===== config.mk =====
export PLATFORM = ihp-sg13g2
export DESIGN_NAME = serial_adder_ctrl_flat
export DESIGN_NICKNAME = d
export VERILOG_FILES = /design/src/rtl/serial_adder_ctrl_if.sv /design/src/rtl/serial_adder_ctrl.sv /design/src/flat_wrapper.sv
export SDC_FILE = /design/constraint.sdc
export NUM_CORES = 1
export LEC_CHECK = 0
export ABC_AREA = 1
export BUFFER_PORTS_ARGS = -buffer_cell sg13g2_buf_1
export CAP_MARGIN = 20
export CORE_MARGIN = 25
export CORE_UTILIZATION = 35
export DETAILED_ROUTE_END_ITERATION = 6
export PLACE_DENSITY = 0.54
export SYNTH_ARGS = -nofsm -noshare
export SYNTH_HDL_FRONTEND = slang
export SYNTH_SLANG_ARGS = --single-unit

===== constraint.sdc =====
create_clock -name clk -period 1.2 [get_ports clk]
set_clock_uncertainty 0.15 [all_clocks]
set_input_delay 0.18 -clock clk [delete_from_list [all_inputs] [get_ports clk]]
set_output_delay 0.18 -clock clk [all_outputs]
set_load 0.1 [all_outputs]

===== src/rtl/serial_adder_ctrl_if.sv =====
// Handshake and data bundle between the ALU front-end and the serial adder sequencer.
// The front-end (master) drives the request and operands; the sequencer (slave)
// returns status and the registered result.
interface serial_adder_ctrl_if #(
    parameter int WIDTH = 8
);
    logic             start;
    logic             op_sub;
    logic [WIDTH-1:0] a;
    logic [WIDTH-1:0] b;
    logic             cin;
    logic             busy;
    logic             done;
    logic [WIDTH-1:0] sum;
    logic             cout;
    logic             ovf;

    modport master (
        output start, op_sub, a, b, cin,
        input  busy, done, sum, cout, ovf
    );

    modport slave (
        input  start, op_sub, a, b, cin,
        output busy, done, sum, cout, ovf
    );
endinterface


===== src/rtl/serial_adder_ctrl.sv =====
// Bit-serial adder/subtractor sequencer: runs one full-adder slice over WIDTH-bit
// operands, LSB first, one bit per clock, and presents registered sum, carry out
// and signed overflow with a one-cycle done pulse.
module serial_adder_ctrl #(
    parameter int WIDTH = 8
) (
    input  logic               clk,
    input  logic               rst_n,
    serial_adder_ctrl_if.slave bus
);

    localparam int CW = $clog2(WIDTH);
    localparam logic [CW-1:0] LAST_BIT = CW'(WIDTH - 1);
    localparam logic [CW-1:0] MSB_M1   = CW'(WIDTH - 2);

    typedef enum logic [1:0] {
        IDLE,
        RUN,
        DONE
    } state_t;

    state_t state;
    state_t next_state;

    logic [WIDTH-1:0] a_sh;
    logic [WIDTH-1:0] b_sh;
    logic [WIDTH-1:0] s_sh;
    logic [CW-1:0]    cnt;
    logic             carry;
    logic             c_msb_in;

    logic [WIDTH-1:0] sum_q;
    logic             cout_q;
    logic             ovf_q;

    logic             fa_s;
    logic             fa_c;
    logic             accept;
    logic             last_bit;

    // A new request is taken whenever no bits are in flight (IDLE or DONE).
    assign accept   = (state != RUN) && bus.start;
    assign last_bit = (state == RUN) && (cnt == LAST_BIT);

    // The shared full-adder slice operating on the current LSBs and running carry.
    always_comb begin
        fa_s = a_sh[0] ^ b_sh[0] ^ carry;
        fa_c = (a_sh[0] & b_sh[0]) | (a_sh[0] & carry) | (b_sh[0] & carry);
    end

    // State register.
    always_ff @(posedge clk or negedge rst_n) begin
        if (!rst_n) begin
            state <= IDLE;
        end else begin
            state <= next_state;
        end
    end

    // Next-state logic: DONE behaves like IDLE for accepting back-to-back requests.
    always_comb begin
        next_state = state;
        case (state)
            IDLE:    next_state = bus.start ? RUN : IDLE;
            RUN:     next_state = (cnt == LAST_BIT) ? DONE : RUN;
            DONE:    next_state = bus.start ? RUN : IDLE;
            default: next_state = IDLE;
        endcase
    end

    // Status and result outputs decoded from the state and result registers.
    always_comb begin
        bus.busy = (state == RUN);
        bus.done = (state == DONE);
        bus.sum  = sum_q;
        bus.cout = cout_q;
        bus.ovf  = ovf_q;
    end

    // Operand shifters, running carry and bit counter; subtraction is A + ~B + 1.
    always_ff @(posedge clk or negedge rst_n) begin
        if (!rst_n) begin
            a_sh     <= '0;
            b_sh     <= '0;
            s_sh     <= '0;
            cnt      <= '0;
            carry    <= 1'b0;
            c_msb_in <= 1'b0;
        end else if (accept) begin
            a_sh  <= bus.a;
            b_sh  <= bus.op_sub ? ~bus.b : bus.b;
            carry <= bus.op_sub ? 1'b1 : bus.cin;
            cnt   <= '0;
        end else if (state == RUN) begin
            s_sh  <= {fa_s, s_sh[WIDTH-1:1]};
            a_sh  <= a_sh >> 1;
            b_sh  <= b_sh >> 1;
            carry <= fa_c;
            cnt   <= cnt + CW'(1);
            // The carry produced by bit WIDTH-2 is the carry into the MSB.
            if (cnt == MSB_M1) begin
                c_msb_in <= fa_c;
            end
        end
    end

    // Result registers only change on the final bit, so they hold through RUN.
    always_ff @(posedge clk or negedge rst_n) begin
        if (!rst_n) begin
            sum_q  <= '0;
            cout_q <= 1'b0;
            ovf_q  <= 1'b0;
        end else if (last_bit) begin
            sum_q  <= {fa_s, s_sh[WIDTH-1:1]};
            cout_q <= fa_c;
            ovf_q  <= c_msb_in ^ fa_c;
        end
    end

endmodule

===== src/flat_wrapper.sv =====
// flat-port wrapper written by rule: the top's interface ports become plain ports
module serial_adder_ctrl_flat 
#(
    parameter int WIDTH = 8
)
  (clk, rst_n, bus_start, bus_op_sub, bus_a, bus_b, bus_cin, bus_busy, bus_done, bus_sum, bus_cout, bus_ovf);
  serial_adder_ctrl_if #(.WIDTH(WIDTH)) bus_i ();
  input  logic clk;
  input  logic rst_n;
  input wire logic [$bits(bus_i.start)-1:0] bus_start;
  input wire logic [$bits(bus_i.op_sub)-1:0] bus_op_sub;
  input wire logic [$bits(bus_i.a)-1:0] bus_a;
  input wire logic [$bits(bus_i.b)-1:0] bus_b;
  input wire logic [$bits(bus_i.cin)-1:0] bus_cin;
  output wire logic [$bits(bus_i.busy)-1:0] bus_busy;
  output wire logic [$bits(bus_i.done)-1:0] bus_done;
  output wire logic [$bits(bus_i.sum)-1:0] bus_sum;
  output wire logic [$bits(bus_i.cout)-1:0] bus_cout;
  output wire logic [$bits(bus_i.ovf)-1:0] bus_ovf;
  assign bus_i.start = bus_start;
  assign bus_i.op_sub = bus_op_sub;
  assign bus_i.a = bus_a;
  assign bus_i.b = bus_b;
  assign bus_i.cin = bus_cin;
  assign bus_busy = bus_i.busy;
  assign bus_done = bus_i.done;
  assign bus_sum = bus_i.sum;
  assign bus_cout = bus_i.cout;
  assign bus_ovf = bus_i.ovf;
  serial_adder_ctrl #(.WIDTH(WIDTH)) u_core (.clk(clk), .rst_n(rst_n), .bus(bus_i));
endmodule

==> impl_metrics.toml, run 1 <==
[floorplan]
start_util = 0.3632
die_h_um = 147.5
io-pin-count = 33
dieWidth_um = 147.5
core_region_area_mm2 = 0.009163
tap_cells = 0
dieArea_mm2 = 0.02176
num_rows = 25

[drt]
wl_per_cell_um = 20.58
vias = 1398
drt_first_pass_iters = 4
routed_wl_um = 5659
ant_nets = 0
drc_errors = 0
drt_iter0_drc = 61
viasPerCell = 5.084

[global_routing]
antenna_found_initial = 0
grt_pass1_vias = 1403
grt_pass1_wl_um = 8762
track_usage = 0.03721
grt_max_degree = 9
overflow = 0

[sta]
worst_pin_slew_ns = 0.2170
grt_setup_unrepaired = "false"
hold_viol_final = 0
tns_ns = 0
fmax_mhz = 891.4
slew_viol_final = 0
post-route-min-period_ns = 1.122
finalSetupViolCount = 0
whs_ns = 0.03038
post-route-worst-setup-slack_ns = 0.07812
period_share = 0.9349
relSlewSlack = 0.9135
drv_fanout = 0

[critical_path]
worstPathArrival_ns = 0.79
start_kind = "flop"
r2r-end = "u_core.carry$_DFFE_PN0P_"
cp-end-kind = "output pin"
r2r-start = "u_core.state[0]$_DFF_PN0_"
cp_max_fo = 8
worstSetupPathType = "reg -> out"
reg2reg_slack_ns = 0.09
cp.required_ns = 0.87
reg2regPathDepth = 7

[hold_path]
hold_path_depth = 3
hold_class = "in -> reg"
hp-start = "bus_cin"
hold_end = "u_core.carry$_DFFE_PN0P_"

[yosys]
avgSynthCellArea_um2 = 16.31
ys_seq_elements = 40
synth_fp_nets = 225
yosysTopAreaCellShare = 0.5889
synth_most_common_cell = "nand2_1"
ys.flop_type = "dfrbpq_1"
yosysTopAreaCell = "dfrbpq_1"
synthCells = 204
synth-seq-area-share = 0.5889
ys_warn_count = 1
synthesis.area_mm2 = 0.003328
ys_top_cells_by_count = "69 x nand2_1, 40 x dfrbpq_1, 22 x nand3_1"
yosys-top-cells-area = "dfrbpq_1 59%, nand2_1 15%, nand3_1 6.0%"
synth.distinct_cells = 18

[cts]
cts_made_buffers = 9
cts_root_buf = "buf_4"
cts_tree = "done"
clkLatencyLatePin_ns = 0.22
clock_sinks = 40
htree_levels = 3
cts_buffer_depth = 2
path_clk_slew_ns = 0.04

[place]
gp_congestion = 0.4811
pre_cts_ws_ns = 0.02732
io_buffers = 32
dpl.hpwl_um = 4387

[run_status]
status = "finished clean"

[pwr]
vdd_ir_drop_max_v = 0.01316
power_density_mw_per_mm2 = 1270
total_leakage_power_uw = 0.3379

[layout]
area_delta_synth_final_pct = 21.32
finalNetCount = 298
drive_gt1_frac = 0.1527
antenna_cells = 0

[run]
maxCapViolations = 0
-- what timing repair did --
item / in CTS / in global routing
hold buffers: 8 / 0
setup buffers: 2 / 7
endpoints found under the hold margin: 8 / 0
resized for setup: 0 / 10
pin swaps: 1 / 3
setup endpoints to repair: 1 / 25
-- registers in the layout, indices dropped and copies added (netlist names) --
| name | flops |
|---|---|
| u_core.s_sh | 7 |
| u_core.cnt | 3 |
| u_core.bus.sum | 8 |
| u_core.bus.ovf | 1 |
| u_core.a_sh | 8 |
| u_core.state | 2 |
| u_core.b_sh | 8 |
| u_core.c_msb_in | 1 |
| u_core.bus.cout | 1 |
| u_core.carry | 1 |
-- area by class of cell --
cell class	instances	area, um2
Clock buffer	9	130.6
Fill cell	580	5126
Inverter	19	112.5
Multi-Input combinational cell	137	1161
Sequential cell	40	1960
Timing Repair Buffer	70	673.1
-- metal layers --
layer	routed length [um]	up-vias	part of all wire	track usage
Metal1	-	822	-	-
Metal2	3383	570	0.60	0.09869
Metal3	2225	6	0.39	0.05519
Metal4	50	0	0.0088	0
Metal5	0	-	0	0
-- where the power goes --
group / switching (uW) / total, uW / internal (uW)
Sequential: 196 / 2800 / 2600
Clock: 272 / 546 / 274
Combinational: 1220 / 1790 / 566
-- how the worst max path moves through the flow --
| stage | start | to | cells after the start |
|---|---|---|---|
| floorplan | u_core.state[1]$_DFF_PN0_ | bus_done | 1 |
| global route | u_core.state[0]$_DFF_PN0_ | bus_busy | 4 |
| global placement | u_core.state[0]$_DFF_PN0_ | u_core.bus.sum[1]$_DFFE_PN0P_ | 7 |
| finish | u_core.state[0]$_DFF_PN0_ | bus_busy | 4 |
| detailed placement | u_core.state[0]$_DFF_PN0_ | u_core.bus.sum[2]$_DFFE_PN0P_ | 7 |
| CTS | u_core.state[0]$_DFF_PN0_ | u_core.a_sh[2]$_DFFE_PN0P_ | 8 |
-- logic make-up (layout without fill, tap and decap cells) --
| family | Yosys count | after routing | synth area share |
|---|---|---|---|
| simple gates | 106 | 106 | 0.2497 |
| flops | 40 | 40 | 0.5889 |
| buf+inv | 27 | 98 | 0.06216 |
| compound gates | 22 | 22 | 0.05998 |
| xor+xnor | 9 | 9 | 0.03926 |
-- critical path, stage by stage (launching register included) --
cell and delay, ns:
dfrbpq_1 0.21, inv_2 0.04, nor2_2 0.06, buf_2 0.13, buf_8 0.13
-- metrics by stage --
step	utilization	power [uW]	area (um2)	std cells
4_1_cts	0.4319	5123	3957	268
2_1_floorplan	-	4105	3329	204
3_5_place_dp	0.4000	4506	3665	249
5_1_grt	0.4406	5427	4037	275
6_report	0.4406	5128	4037	275
3_3_place_gp	0.4000	4484	3665	249
-- cell usage in the layout (no fill, tap or decap) --
cell type      count
nor2b_1            1
buf_8              2
inv_4              1
nand2_1           69
dlygate4sd3_1      8
dfrbpq_1          40
a21oi_1            8
buf_4             12
nor3_1             1
buf_1             36
nor2_1             8
inv_1             16
nand3_1           22
nand4_1            1
buf_2             21
xor2_1             8
nor2_2             4
o21ai_1           14
xnor2_1            1
inv_2              2
Power figures use the tool's default switching activity.
==> run 2: changes to the inputs <==
==> constraint.sdc (replaced) <==
create_clock -name clk -period 1.2 [get_ports clk]
set_clock_uncertainty 0.15 [all_clocks]
set_input_delay 0.12 -clock clk [delete_from_list [all_inputs] [get_ports clk]]
set_output_delay 0.12 -clock clk [all_outputs]
set_load 0.1 [all_outputs]
==> impl_metrics.toml, run 2 (synthesized netlist as in run 1, its figures left out) <==
[pwr]
finalPower_uw = 5072
total_leakage_power_uw = 0.3358
vdd_ir_drop_max_v = 0.02084
power_density_mw_per_mm2 = 1248

[floorplan]
io-pin-count = 33
dieArea_mm2 = 0.02176
num_rows = 25
die_h_um = 147.5
tap_cells = 0
core_region_area_mm2 = 0.009163
dieWidth_um = 147.5
start_util = 0.3632

[drt]
drt_first_pass_iters = 4
viasPerCell = 5.260
routed_wl_um = 5752
wl_per_cell_um = 21.07
ant_nets = 0
vias = 1436
drt_iter0_drc = 53
drc_errors = 0

[sta]
post-route-worst-setup-slack_ns = 0.07312
grt_setup_unrepaired = "false"
hold_viol_final = 0
fmax_mhz = 887.4
worst_pin_slew_ns = 0.2190
drv_fanout = 0
tns_ns = 0
slew_viol_final = 0
post-route-min-period_ns = 1.127
period_share = 0.9391
whs_ns = 0.003716
relSlewSlack = 0.9126
finalSetupViolCount = 0

[critical_path]
cp_max_fo = 8
slowest_stage = "dlygate4sd3_1"
cp_num_buf_inv = 4
crit_chain = "dlygate4sd3_1 -> buf_1 -> inv_1 -> nor2_2 -> buf_1 -> nand2_1 -> nand3_1"
worstSetupPathType = "in -> reg"
cpMostUsedCell = "buf_1"
critPathTopFamily = "buffers and inverters"
cp.required_ns = 1.16
cp-end-kind = "flop"
cpPeakStageDelay_ns = 0.35
start_kind = "input pin"
worstPathArrival_ns = 1.09

[cts]
htree_levels = 3
clkLatencyLatePin_ns = 0.23
cts_root_buf = "buf_4"
clock_sinks = 40
cts_tree = "done"
cts_made_buffers = 9
cts_buffer_depth = 2
path_clk_slew_ns = 0.04

[global_routing]
grt_max_degree = 9
antenna_found_initial = 0
grt_pass1_wl_um = 9352
overflow = 0
grt_pass1_vias = 1487
track_usage = 0.03896

[place]
gp_congestion = 0.4811
pre_cts_ws_ns = 0.07783
dpl.hpwl_um = 4404
io_buffers = 32

[hold_path]
hold_class = "in -> reg"

[run_status]
status = "finished clean"

[layout]
finalNetCount = 296
area_delta_synth_final_pct = 22.14
mostFrequentLayoutCells = "69 x nand2_1, 40 x dfrbpq_1, 32 x buf_1"
antenna_cells = 0
drive_gt1_frac = 0.1319
final_common_cell = "nand2_1"

[run]
maxCapViolations = 0
-- run 2: timing repair --
action	4_1_cts	5_1_grt
hold buffers	16	0
endpoints found under the setup margin	1	2
pin swaps	1	0
setup buffers	1	0
endpoints found under the hold margin	16	0
gates resized for setup	2	1
-- run 2: final cells by class --
cell class / instances / area [um2]
multi-input combinational: 137 / 1161
clock buffer: 9 / 130.6
sequential: 40 / 1960
fill: 577 / 5098
timing repair buffer: 68 / 700.4
inverter: 19 / 112.5
-- run 2: layer usage --
metal / GRT usage / wire length (um) / share of wire
Metal5: 0 / 0 / 0
Metal3: 0.05503 / 2257 / 0.39
Metal2: 0.1069 / 3476 / 0.60
Metal4: 0 / 18 / 0.0031
-- run 2: final timing paths --
| check | start | end | slack [ns] | depth (start not counted) |
|---|---|---|---|---|
| min in group asynchronous | rst_n | u_core.bus.sum[7]$_DFFE_PN0P_ | 0.06 | 1 |
| setup / recovery | bus_start | u_core.a_sh[2]$_DFFE_PN0P_ | 0.07 | 7 |
| setup reg to reg | u_core.state[0]$_DFF_PN0_ | u_core.bus.cout$_DFFE_PN0P_ | 0.10 | 8 |
| hold reg to reg | u_core.s_sh[5]$_DFFE_PN0P_ | u_core.s_sh[4]$_DFFE_PN0P_ | 0.14 | 2 |
| hold / removal | bus_b[6] | u_core.b_sh[6]$_DFFE_PN0P_ | 0.004 | 4 |
| max in group asynchronous | rst_n | u_core.s_sh[3]$_DFFE_PN0P_ | 0.56 | 2 |
-- run 2: worst register-to-register path, stage by stage, from the launching register on --
cell      delay [ns]
dfrbpq_1        0.20
inv_2           0.04
nor2_2          0.06
buf_2           0.12
inv_4           0.04
nor2_2          0.07
buf_1           0.14
inv_2           0.06
o21ai_1         0.08
-- run 2: metrics by stage --
stage / instance area (um2) / instances / util
floorplan: 3329 / 204 / -
global placement: 3651 / 247 / 0.3984
detailed placement: 3651 / 247 / 0.3984
CTS: 4062 / 273 / 0.4434
global route: 4064 / 273 / 0.4436
finish: 4064 / 273 / 0.4436
-- run 2: power breakdown --
group	internal (uW)	switching, uW	total (uW)
registers	2600	196	2790
clock network	275	285	560
logic	515	1200	1720
